--- src/rtl/letc_core_mem_arbiter.sv ---
// Two-requester (IF / LS) arbiter for the core's single memory port.
// One outstanding transaction; LS priority with an IF anti-starvation counter.
module letc_core_mem_arbiter #(
    parameter int unsigned STARVE_LIMIT = 4
) (
    input  logic        i_clk,
    input  logic        i_rst,
    input  logic        i_if_req_valid,
    output logic        o_if_req_ready,
    input  logic [31:0] i_if_addr,
    output logic        o_if_rsp_valid,
    output logic [31:0] o_if_rsp_data,
    input  logic        i_ls_req_valid,
    output logic        o_ls_req_ready,
    input  logic [31:0] i_ls_addr,
    input  logic        i_ls_wen,
    input  logic [31:0] i_ls_wdata,
    input  logic [3:0]  i_ls_wstrb,
    output logic        o_ls_rsp_valid,
    output logic [31:0] o_ls_rsp_data,
    output logic        o_mem_req_valid,
    input  logic        i_mem_req_ready,
    output logic [31:0] o_mem_addr,
    output logic        o_mem_wen,
    output logic [31:0] o_mem_wdata,
    output logic [3:0]  o_mem_wstrb,
    input  logic        i_mem_rsp_valid,
    input  logic [31:0] i_mem_rsp_data,
    output logic        o_proto_err
);

    localparam logic [1:0] S_IDLE  = 2'd0;
    localparam logic [1:0] S_ISSUE = 2'd1;
    localparam logic [1:0] S_WAIT  = 2'd2;

    localparam logic       OWN_IF  = 1'b0;
    localparam logic       OWN_LS  = 1'b1;

    localparam logic [3:0] LIMIT   = 4'(STARVE_LIMIT);

    logic [1:0]  state_q,        state_d;
    logic        owner_q,        owner_d;
    logic [3:0]  starve_q,       starve_d;
    logic [31:0] mem_addr_q,     mem_addr_d;
    logic        mem_wen_q,      mem_wen_d;
    logic [31:0] mem_wdata_q,    mem_wdata_d;
    logic [3:0]  mem_wstrb_q,    mem_wstrb_d;
    logic        if_rsp_valid_q, if_rsp_valid_d;
    logic [31:0] if_rsp_data_q,  if_rsp_data_d;
    logic        ls_rsp_valid_q, ls_rsp_valid_d;
    logic [31:0] ls_rsp_data_q,  ls_rsp_data_d;
    logic        proto_err_q,    proto_err_d;

    logic        grant_if;
    logic        grant_ls;

    // Grants are gated by reset so no ready escapes while reset is held.
    always_comb begin
        grant_if = 1'b0;
        grant_ls = 1'b0;
        if (state_q == S_IDLE && !i_rst) begin
            if (i_if_req_valid && (!i_ls_req_valid || starve_q == LIMIT)) begin
                grant_if = 1'b1;
            end else if (i_ls_req_valid) begin
                grant_ls = 1'b1;
            end
        end
    end

    always_comb begin
        state_d        = state_q;
        owner_d        = owner_q;
        starve_d       = starve_q;
        mem_addr_d     = mem_addr_q;
        mem_wen_d      = mem_wen_q;
        mem_wdata_d    = mem_wdata_q;
        mem_wstrb_d    = mem_wstrb_q;
        if_rsp_valid_d = 1'b0;
        if_rsp_data_d  = if_rsp_data_q;
        ls_rsp_valid_d = 1'b0;
        ls_rsp_data_d  = ls_rsp_data_q;
        proto_err_d    = proto_err_q;

        case (state_q)
            S_IDLE: begin
                if (grant_if) begin
                    mem_addr_d  = i_if_addr;
                    mem_wen_d   = 1'b0;
                    mem_wdata_d = '0;
                    mem_wstrb_d = '0;
                    owner_d     = OWN_IF;
                    starve_d    = '0;
                    state_d     = S_ISSUE;
                end else if (grant_ls) begin
                    mem_addr_d  = i_ls_addr;
                    mem_wen_d   = i_ls_wen;
                    mem_wdata_d = i_ls_wdata;
                    mem_wstrb_d = i_ls_wstrb;
                    owner_d     = OWN_LS;
                    if (!i_if_req_valid) begin
                        starve_d = '0;
                    end else if (starve_q != LIMIT) begin
                        starve_d = starve_q + 4'd1;
                    end
                    state_d     = S_ISSUE;
                end
            end
            S_ISSUE: begin
                if (i_mem_req_ready) begin
                    state_d = S_WAIT;
                end
            end
            S_WAIT: begin
                if (i_mem_rsp_valid) begin
                    if (owner_q == OWN_LS) begin
                        ls_rsp_valid_d = 1'b1;
                        ls_rsp_data_d  = i_mem_rsp_data;
                    end else begin
                        if_rsp_valid_d = 1'b1;
                        if_rsp_data_d  = i_mem_rsp_data;
                    end
                    state_d = S_IDLE;
                end
            end
            default: state_d = S_IDLE;
        endcase

        if (i_mem_rsp_valid && state_q != S_WAIT) begin
            proto_err_d = 1'b1;
        end
    end

    always_ff @(posedge i_clk or posedge i_rst) begin
        if (i_rst) begin
            state_q        <= S_IDLE;
            owner_q        <= OWN_IF;
            starve_q       <= '0;
            mem_addr_q     <= '0;
            mem_wen_q      <= 1'b0;
            mem_wdata_q    <= '0;
            mem_wstrb_q    <= '0;
            if_rsp_valid_q <= 1'b0;
            if_rsp_data_q  <= '0;
            ls_rsp_valid_q <= 1'b0;
            ls_rsp_data_q  <= '0;
            proto_err_q    <= 1'b0;
        end else begin
            state_q        <= state_d;
            owner_q        <= owner_d;
            starve_q       <= starve_d;
            mem_addr_q     <= mem_addr_d;
            mem_wen_q      <= mem_wen_d;
            mem_wdata_q    <= mem_wdata_d;
            mem_wstrb_q    <= mem_wstrb_d;
            if_rsp_valid_q <= if_rsp_valid_d;
            if_rsp_data_q  <= if_rsp_data_d;
            ls_rsp_valid_q <= ls_rsp_valid_d;
            ls_rsp_data_q  <= ls_rsp_data_d;
            proto_err_q    <= proto_err_d;
        end
    end

    assign o_if_req_ready  = grant_if;
    assign o_ls_req_ready  = grant_ls;
    assign o_mem_req_valid = (state_q == S_ISSUE);
    assign o_mem_addr      = mem_addr_q;
    assign o_mem_wen       = mem_wen_q;
    assign o_mem_wdata     = mem_wdata_q;
    assign o_mem_wstrb     = mem_wstrb_q;
    assign o_if_rsp_valid  = if_rsp_valid_q;
    assign o_if_rsp_data   = if_rsp_data_q;
    assign o_ls_rsp_valid  = ls_rsp_valid_q;
    assign o_ls_rsp_data   = ls_rsp_data_q;
    assign o_proto_err     = proto_err_q;

endmodule
--- config.mk ---
export PLATFORM = asap7
export DESIGN_NAME = letc_core_mem_arbiter
export DESIGN_NICKNAME = d
export VERILOG_FILES = /design/src/rtl/letc_core_mem_arbiter.sv
export SDC_FILE = /design/constraint.sdc
export NUM_CORES = 1
export LEC_CHECK = 0
export BUFFER_PORTS_ARGS = -buffer_cell BUFx2_ASAP7_75t_R
export CORE_UTILIZATION = 51
export CORNER = BC
export CTS_CLUSTER_SIZE = 40
export DETAILED_ROUTE_END_ITERATION = 16
export HOLD_SLACK_MARGIN = 3.0
export MAX_ROUTING_LAYER = M5
export PLACE_DENSITY = 0.82
export SLEW_MARGIN = 20
export SYNTH_ARGS = -nofsm -noshare
export SYNTH_HDL_FRONTEND = slang
export SYNTH_SLANG_ARGS = --single-unit
export TNS_END_PERCENT = 100
--- constraint.sdc ---
# times in ps, capacitances in fF
create_clock -name i_clk -period 400 [get_ports i_clk]
set_clock_uncertainty 10 [all_clocks]
set_input_delay 80 -clock i_clk [delete_from_list [all_inputs] [get_ports i_clk]]
set_output_delay 80 -clock i_clk [all_outputs]
set_load 0.5 [all_outputs]
-- Word-level counts from Yosys, hierarchy flattened
Index checks and enable logic that the tools add are counted.
- output and inout bits: 139
- word-level logic and storage cells: 66
- bits in registers: 143
- input bits: 139
- reduce and logical (&&, ||, !) cells: 13
- bitwise logic cells: 1
- eq/ne operators: 9
- add/subtract/negate cells: 1
- mux-type cells: 30
- operators with widths (operator ; count):
    $mux W32 ; 4
    $mux W4 ; 6
    $mux W1 ; 15
    $reduce_and A3 Y1 ; 4
    $mux W2 ; 4
    $pmux W2 S3 ; 1
    $add A4 B1 Y4 const B ; 1
    $eq A4 B3 Y1 const B ; 1
    $ne A2 B2 Y1 const B ; 2
    $ne A4 B3 Y1 const B ; 1
    $logic_and A1 B1 Y1 ; 3
    $ne A3 B1 Y1 const B ; 1
    $ne A3 B3 Y1 const B ; 1
    $eq A2 B1 Y1 const B ; 1
    $eq A2 B2 Y1 const B ; 1
    $logic_not A1 Y1 ; 2
    $logic_not A2 Y1 ; 1
    $ne A2 B1 Y1 const B ; 1
    $reduce_and A2 Y1 ; 1
    $reduce_bool A2 Y1 ; 1
    $logic_or A1 B1 Y1 ; 1
    $not A1 Y1 ; 1

-- Logic depth before layout (Yosys ltp)
Gate-level depths: netlist of run 1.
- depth after elaboration: 8
- depth in mapped cells: 8
- gate-level depth less buffers: 5

-- Worst setup path before layout of run 1
No wires, ideal clock.
- path type: input to register
- start: in i_rst
- end: reg mem_addr_q[0] (netlist: o_mem_addr[0])
- data required time: 375.4 ps
- path buffers: 1
- cell stages on the path: 5
- data arrival time: 337.0 ps
- setup time: 14.6 ps
- setup slack: 38.4 ps
- path through: INVx1 > BUFx2 > AND4x1 > AO21x1 > OA21x2
- cells in the longest elaborated chain, start to end: 5
- elaborated cells on any way between the ends: 7
- classes of those cells: mux: 3; reduce/logical: 4
- ends and longest elaborated chain (what ; RTL line ; source):
    start: declaration ; 7 ; input logic i_rst,
    $logic_not A1 Y1 (no line) * ; n/a ;
    $logic_and A1 B1 Y1 * ; 61 ; if (state_q == S_IDLE && !i_rst) begin
    $mux W1 ; 61 ;
    $reduce_bool A2 Y1 (no line) ; n/a ;
    $reduce_and A2 Y1 (no line) ; n/a ;
    end signal: assignment ; 151 ; mem_addr_q <= mem_addr_d;
    end: declaration ; 44 ; logic [31:0] mem_addr_q, mem_addr_d;
Every way passes the cells marked *; elsewhere a longest branch is shown, timed or not.
A chain may end at the register's enable or synchronous reset.

-- Worst setup path after layout of run 1
- start: reg state_q[0]
- end: out o_if_req_ready
- cells in the longest elaborated chain, start to end: 3
- ends and longest elaborated chain (what ; RTL line ; source):
    start: declaration ; 41 ; logic [1:0] state_q, state_d;
    start signal: assignment ; 148 ; state_q <= state_d;
    $logic_not A2 Y1 ; 61 ;
    $logic_and A1 B1 Y1 ; 61 ;
    $mux W1 ; 61 ;
    end: declaration ; 9 ; output logic o_if_req_ready,
No other way between the ends.

==> out/results.tsv, run 1 <==
metric	value	unit
status	finished, final reports clean	
layout.nets	1211	
synth_top_flop_cell	DFFASRHQNx1	
track_usage	0.146	
finalHoldViolations	0	
place_inst	1153	
instances_no_fill	1185	
fmax	3.11	GHz
cts_hold_buf	0	
final_area	130	sq um
grt_remaining_overflow	0	
synth_warnings	1	
drt-total-wl	2.32	mm
whs	19.4	ps
layout_worst_path_cycle_share	0.804	
vias_per_cell	6.49	
cts_tree	done	
vias	7689	
critPathKind	register to primary output	
start_util	0.526	
port_buffers	277	
dpl_cell_area	124	sq um
grt_pass1_wl	3.57	mm
synthDistinctLibCells	30	
die_h	15.8	microns
area_delta_synth_final	32.5	%
cp_top_family	simple AND/OR/NAND/NOR gates	
p_leak	61.2	nW
grt_use_m2	0.245	
worst-path-max-fanout	34	
drv_slew	0	
setup_tns	0	ps
dieArea	251	sq um
arrival	232	ps
cts.sinks	143	
power_density	20900	nW/um^2
ys_seq_area_frac	0.555	
relSlewSlack	0.503	
dpl.hpwl	1.68	mm
path_clk_slew	12	ps
final_cell_mix	BUFx2, INVx1, DFFASRHQNx1, TIEHIx1, OA21x2	
fin_ws	78.4	ps
rsz0062_at_grt	false	
end_kind	primary output	
layout_commonest_cell	BUFx2	
dieWidth	15.8	microns
worstPathCellList	NAND2x1, OR3x2, OR2x6, INVx4, BUFx2	
first_pass_iters	4	
grt_pass1_vias	7089	
async_reset_ff_frac	1.00	
post-cts-setup-buffers	0	
fin_crit	322	ps
crit_slowest_cell	DFFASRHQNx1	
critPathRequiredTime	310	ps
cts_buffers	17	
insertion_delay	61	ps
drc	0	
ant_nets	0	
ir_worst_vdd	5460	uV
setup_viol	0	
cp_num_buf_inv	2	
cp-start-kind	register	
clock_path_buffers	2	
row_count	50	
cts_resized	0	
routabilityCongestion	0.616	
core_area	186	sq um
num_antenna_cells	0	
m3_usage	0.206	
netlist_instances	669	
use_m4	0.0423	
grt-busiest-layer	M2	
root_buffer	BUFx4	
slowest_delay	52	ps
syn_area_per_cell	0.146	sq um
maxCapViolCount	0	
drt_iter0_markers	217	
syn-cell-area	97.8	sq um
tightest_slew	159	ps
wl_per_cell	1.96	microns
pre_cts_ws	109	ps
synth_seq_cells	143	
hp-class	input port to register	
ios	278	
htree_num_levels	4	
drive_above_1_share	0.462	
grt_max_degree	103	
[registers in the layout (all words and copies together), names as in the netlist]
name            flops
o_if_rsp_data      32
o_ls_rsp_data      32
o_mem_addr         32
o_mem_wdata        32
o_mem_wstrb         4
starve_q            4
state_q             2
o_if_rsp_valid      1
o_ls_rsp_valid      1
o_mem_wen           1
o_proto_err         1
owner_q             1
[cell type report]
class	instances	area, sq um
timing repair buffer	285	21.0
tie	143	6.25
multi-input combinational	334	33.2
sequential	143	54.2
clock inverter	9	0.816
clock buffer	23	4.65
tap	100	2.92
fill	968	56.4
inverter	148	6.58
[cell usage after synthesis (7+ instances only)]
cell type | count | share of area
NAND2x1 | 14 | 0.013
AO22x1 | 27 | 0.036
DFFASRHQNx1 | 143 | 0.55
OR3x1 | 36 | 0.032
AND4x1 | 32 | 0.033
AO21x1 | 33 | 0.030
INVx1 | 145 | 0.065
BUFx2 | 30 | 0.022
BUFx3 | 7 | 0.0063
OA211x2 | 10 | 0.012
OA21x2 | 96 | 0.10
OR2x2 | 65 | 0.058
[worst reg2reg max path, stage by stage (launching register included)]
cell and delay [ps]:
DFFASRHQNx1 54, NAND2x1 25, OR3x1 23, BUFx3 39, AO21x1 60, OA21x2 16
[where the power goes]
part | switching [mW] | internal, mW | leakage (nW)
Clock | 0.225 | 0.339 | 5.04
Sequential | 0.105 | 0.945 | 16.7
Combinational | 0.474 | 0.627 | 39.4
[kinds of logic (layout without fill, tap and decap cells)]
logic type | after synthesis | count (layout) | synth area share
buf+inv | 191 | 465 | 0.106
compound gates | 173 | 173 | 0.188
simple gates | 161 | 161 | 0.151
flops | 143 | 143 | 0.555
other cells | 1 | 143 | 0.000447
[per-layer routing]
layer | wire, microns | vias to the layer above
M1 | - | 2816
M2 | 761 | 4062
M3 | 1040 | 598
M4 | 289 | 213
M5 | 227 | 0
M6 | 0 | 0
M7 | 0 | -
[worst paths after layout]
path / cells past startpoint / startpoint / slack [ps] / to
max in group asynchronous: 3 / i_rst / 213 / o_ls_rsp_data[8]$_DFFE_PP0P_
min reg2reg: 1 / o_proto_err$_DFFE_PP0P_ / 28 / o_proto_err$_DFFE_PP0P_
min: 2 / i_ls_wdata[17] / 19 / o_mem_wdata[17]$_DFFE_PP0P_
max: 5 / state_q[0]$_DFFE_PP0P_ / 78 / o_if_req_ready
max reg2reg: 5 / state_q[1]$_DFFE_PP0P_ / 160 / o_mem_addr[19]$_DFFE_PP0P_
min in group asynchronous: 2 / i_rst / 43 / o_mem_addr[5]$_DFFE_PP0P_
[through the flow]
step,power [mW],util
after global placement,2.15,0.667
final,2.71,0.697
after detailed placement,2.16,0.667
after global routing,2.80,0.697
after CTS,2.72,0.697
after floorplan,1.76,-
No activity file was read; power rests on OpenSTA's default activity.
==> run 2: changes to the inputs <==
CORE_UTILIZATION = 46   (was 51)
PLACE_DENSITY = 0.78   (was 0.82)
clock period = 285 ps   (was 400 ps; I/O delays follow)
==> run 2 against run 1 <==
Effect of this change:
- clock power is 40% higher
- critical path type unchanged
- via count up 3.4%
- die area increased by 9.5%
- sequential power grew 40%
- non-clock buffer count increased by 47
- final cell count increased by 4.3%
- total power increased by 41%
- first-iteration DRC count fell by 23%
==> out/results.tsv, run 2 (same netlist as run 1, synthesis figures left out) <==
metric	value	unit	change
status	finished, final reports clean		
r2r_setup_slack	59	ps	-101 ps
ir_worst_vdd	6770	uV	+24%
dieWidth	16.6	microns	+4.6%
grt_max_degree	57		-45%
drc	0		unchanged
path_clk_slew	11	ps	about the same
wirelength_m2	811	microns	+6.6%
grt_pass1_wl	3.75	mm	+5.3%
multi_input_comb_area	33.2	sq um	unchanged
clock_path_buffers	2		unchanged
vias	7950		+3.4%
layout.nets	1258		+3.9%
end_kind	primary output		
drt_iter0_markers	168		-23%
relSlewSlack	0.528		+0.0246
root_buffer	BUFx4		
fin_crit	271	ps	
vias_per_cell	6.43		-0.87%
final_cell_mix	BUFx2, INVx1, DFFASRHQNx1, TIEHIx1, OA21x2		
core_area	208	sq um	+12%
num_antenna_cells	0		unchanged
drive_above_1_share	0.483		+0.0214
rsz0062_at_grt	false		
m4_wirelength	250	microns	-13%
worstReg2RegStart	state_q[1]$_DFFE_PP0P_		
drt-total-wl	2.41	mm	+3.8%
cts_resized	0		unchanged
power_density	28700	nW/um^2	+37%
cts_hold_buf	34		+34
dr_wl_m3	1.18	mm	+13%
port_buffers	277		unchanged
row_count	53		+6.0%
finalPower	3.82	mW	+41%
tightest_slew	151	ps	-7.89 ps
die_h	16.6	microns	+4.6%
drv_slew	0		unchanged
seqCellArea	54.2	sq um	unchanged
routabilityCongestion	0.605		-1.8%
maxCapViolCount	0		unchanged
worst-path-max-fanout	10		-71%
setup_tns	0	ps	unchanged
wl_per_cell	1.95	microns	-0.45%
critPathRequiredTime	218	ps	-92 ps
area_delta_synth_final	36.2	%	
grt_pass1_vias	7333		+3.4%
p_leak	63.5	nW	+3.7%
htree_num_levels	4		unchanged
setup_viol	0		unchanged
post-cts-setup-buffers	0		unchanged
worstRegToRegCells	6		+1
crit_start	state_q[1]$_DFFE_PP0P_		
cts.sinks	143		unchanged
grt_remaining_overflow	0		unchanged
cts_buffers	17		unchanged
layout_worst_path_cycle_share	0.952		
reg2reg_to	o_mem_addr[25]$_DFFE_PP0P_		
dieArea	275	sq um	+9.5%
ant_nets	0		unchanged
fill_cells	1118		+15%
first_pass_iters	4		unchanged
arrival	204	ps	-27 ps
layout_commonest_cell	BUFx2		
ios	278		unchanged
finalHoldViolations	0		unchanged
hp-class	input port to asynchronous set/reset pin		
fmax	3.69	GHz	
start_util	0.470		-0.0556
cts_tree	done		
dpl.hpwl	1.77	mm	+5.5%
insertion_delay	61	ps	about the same
cp-start-kind	register		
critPathKind	register to primary output		
track_usage	0.137		-0.00891
[run 2: layer usage]
| layer | up-vias | GRT usage | share of wire |
|---|---|---|---|
| M3 | 657 | 0.213 | 0.49 |
| M7 | - | - | 0 |
| M6 | 0 | - | 0 |
| M5 | 0 | 0.0454 | 0.069 |
| M4 | 205 | 0.0360 | 0.10 |
| M1 | 2908 | - | - |
| M2 | 4180 | 0.223 | 0.34 |
[run 2: worst max-delay path: stages (launching register included)]
cell	delay [ps]
DFFASRHQNx1	55
NAND2x1	16
OR3x2	28
OR2x6	23
INVx4	6
BUFx2	14
[run 2: worst max path at each step]
stage	end	slack (ps)	cells after the start
CTS	o_if_req_ready	12	5
global placement	o_if_rsp_data[3]$_DFFE_PP0P_	63	6
floorplan	o_mem_addr[0]$_DFFE_PP0P_	5	5
finish	o_if_req_ready	14	5
global route	o_if_req_ready	7	5
detailed placement	o_if_rsp_data[7]$_DFFE_PP0P_	63	6
[run 2: metrics by stage]
| step | area (sq um) | util | hold WS [ps] | instances | worst slack [ps] |
|---|---|---|---|---|---|
| 3_3_place_gp | 125 | 0.601 | 27.3 | 1167 | 63.3 |
| 2_1_floorplan | 104 | - | 25.9 | 811 | 4.66 |
| 5_1_grt | 133 | 0.640 | 5.37 | 1236 | 6.81 |
| 4_1_cts | 133 | 0.639 | 3.01 | 1231 | 12.1 |
| 6_report | 133 | 0.640 | 5.97 | 1236 | 13.7 |
| 3_5_place_dp | 125 | 0.601 | 29.1 | 1167 | 62.8 |
[run 2: report_power, final]
part	internal (mW)	switching [mW]	total, mW
combinational	0.892	0.674	1.57
sequential	1.33	0.147	1.47
clock	0.484	0.302	0.787
total	2.70	1.12	3.82
[run 2: final cells by class]
cell class / count / share of cell area
inverters: 148 / 0.0494
repair buffers: 332 / 0.184
flip-flops and latches: 143 / 0.407
multi-input cells: 334 / 0.249
tie cells: 143 / 0.0470
clock inverters: 6 / 0.00405
well taps: 106 / 0.0232
clock buffers: 24 / 0.0363
==> run 3: changes to the inputs <==
REMOVE_ABC_BUFFERS = 1   (was not set)
==> run 3 against run 2 <==
Effect of this change:
- die area did not move
- core utilization fell by 0.098 points
- cell area fell by 0.15%
- clock-buffer cell count is 5 lower
- final cell count shrank 0.16%
- sequential cell count did not move
==> out/results.tsv, run 3 (same netlist as run 1, synthesis figures left out) <==
metric	value	unit	change
critPathRequiredTime	218	ps	about the same
crit_slowest_cell	DFFASRHQNx1		
root_buffer	BUFx4		
drt_iter0_markers	213		+27%
drt-total-wl	2.47	mm	+2.3%
grt_pass1_vias	7435		+1.4%
slowest_delay	54	ps	about the same
grt_pass1_wl	3.86	mm	+2.9%
setup_tns	0	ps	unchanged
grt_remaining_overflow	0		unchanged
power_density	28300	nW/um^2	-1.4%
critPathKind	register to primary output		
maxCapViolCount	0		unchanged
ant_nets	0		unchanged
path_clk_slew	13	ps	about the same
final_cell_mix	BUFx2, INVx1, DFFASRHQNx1, TIEHIx1, OA21x2		
p_leak	62.7	nW	-1.1%
final_area	133	sq um	-0.15%
area_delta_synth_final	35.9	%	
post-route-util	0.639		-0.000982
worstPathCellList	NAND2x1, OR3x2, OR2x6, INVx4, BUFx2		
core_area	208	sq um	unchanged
dieArea	275	sq um	unchanged
cts_resized	0		unchanged
layout_commonest_cell	BUFx2		
finalPower	3.77	mW	-1.5%
worst-path-max-fanout	10		unchanged
arrival	203	ps	-2 ps
cp_top_family	simple AND/OR/NAND/NOR gates		
drc	0		unchanged
track_usage	0.141		+0.00402
cts_tree	done		
layout.nets	1254		-0.32%
fmax	3.71	GHz	+0.58%
drv_slew	0		unchanged
setup_viol	0		unchanged
port_buffers	277		unchanged
hp-class	input port to register		
ir_worst_vdd	7290	uV	+7.7%
layout_worst_path_cycle_share	0.946		-0.00552
drive_above_1_share	0.482		-0.000916
grt_max_degree	80		+40%
cp_num_buf_inv	2		unchanged
cp-start-kind	register		
clock_path_buffers	2		unchanged
relSlewSlack	0.503		-0.0248
routabilityCongestion	0.627		+3.7%
dieWidth	16.6	microns	unchanged
fin_crit	270	ps	-1.57 ps
vias	7968		+0.23%
first_pass_iters	3		-1
end_kind	primary output		
insertion_delay	61	ps	about the same
grt_use_m2	0.251		+0.0272
row_count	53		unchanged
htree_num_levels	4		unchanged
grt-busiest-layer	M2		
cts.sinks	143		unchanged
wl_per_cell	2.00	microns	+2.5%
status	finished, final reports clean		
m3_usage	0.205		-0.00809
die_h	16.6	microns	unchanged
dpl.hpwl	1.74	mm	-1.7%
ios	278		unchanged
num_antenna_cells	0		unchanged
cts_buffers	17		unchanged
dpl_cell_area	125	sq um	-0.12%
use_m4	0.0342		-0.00183
start_util	0.470		unchanged
post-cts-setup-buffers	0		unchanged
rsz0062_at_grt	false		
finalHoldViolations	0		unchanged
tightest_slew	159	ps	+7.95 ps
cts_hold_buf	30		-12%
vias_per_cell	6.46		+0.39%
[run 3: cell types whose count changed in the layout (fill, tap and decap cells not counted), sizes merged]
cell / change
BUF: -9
INV: +5
CKINVDC: +2
[run 3: per-layer routing]
layer | up-vias | wire length, microns
M1 | 2902 | -
M2 | 4213 | 880
M3 | 674 | 1150
M4 | 179 | 265
M5 | 0 | 168
M6 | 0 | 0
M7 | - | 0
[run 3: where the power goes]
part / internal (mW) / switching [mW] / total (mW)
combinational: 0.891 / 0.671 / 1.56
clock: 0.394 / 0.340 / 0.734
sequential: 1.32 / 0.146 / 1.47
[run 3: final timing paths]
kind	startpoint	end	slack (ps)	cells after the start
hold reg to reg	o_proto_err$_DFFE_PP0P_	o_proto_err$_DFFE_PP0P_	28	1
setup reg to reg	state_q[1]$_DFFE_PP0P_	o_mem_addr[27]$_DFFE_PP0P_	59	5
setup / recovery	state_q[1]$_DFFE_PP0P_	o_if_req_ready	15	5
hold / removal	i_ls_wdata[5]	o_mem_wdata[5]$_DFFE_PP0P_	7	2
max in group asynchronous	i_rst	o_if_rsp_data[20]$_DFFE_PP0P_	141	3
min in group asynchronous	i_rst	o_mem_addr[0]$_DFFE_PP0P_	13	2
[run 3: metrics by stage]
step	worst slack (ps)	hold WS, ps	instances
2_1_floorplan	-243	25.9	768
3_3_place_gp	45.6	27.0	1164
3_5_place_dp	44.8	27.2	1164
4_1_cts	13.1	3.48	1226
5_1_grt	7.58	3.12	1234
6_report	15.3	6.64	1234
[run 3: layout make-up]
class,instances,area [sq um]
clock buffer,19,3.72
sequential,143,54.2
timing repair buffer,328,24.2
fill,1122,75.0
clock inverter,13,1.66
inverter,148,6.58
tie,143,6.25
multi-input combinational,334,33.2
tap,106,3.09
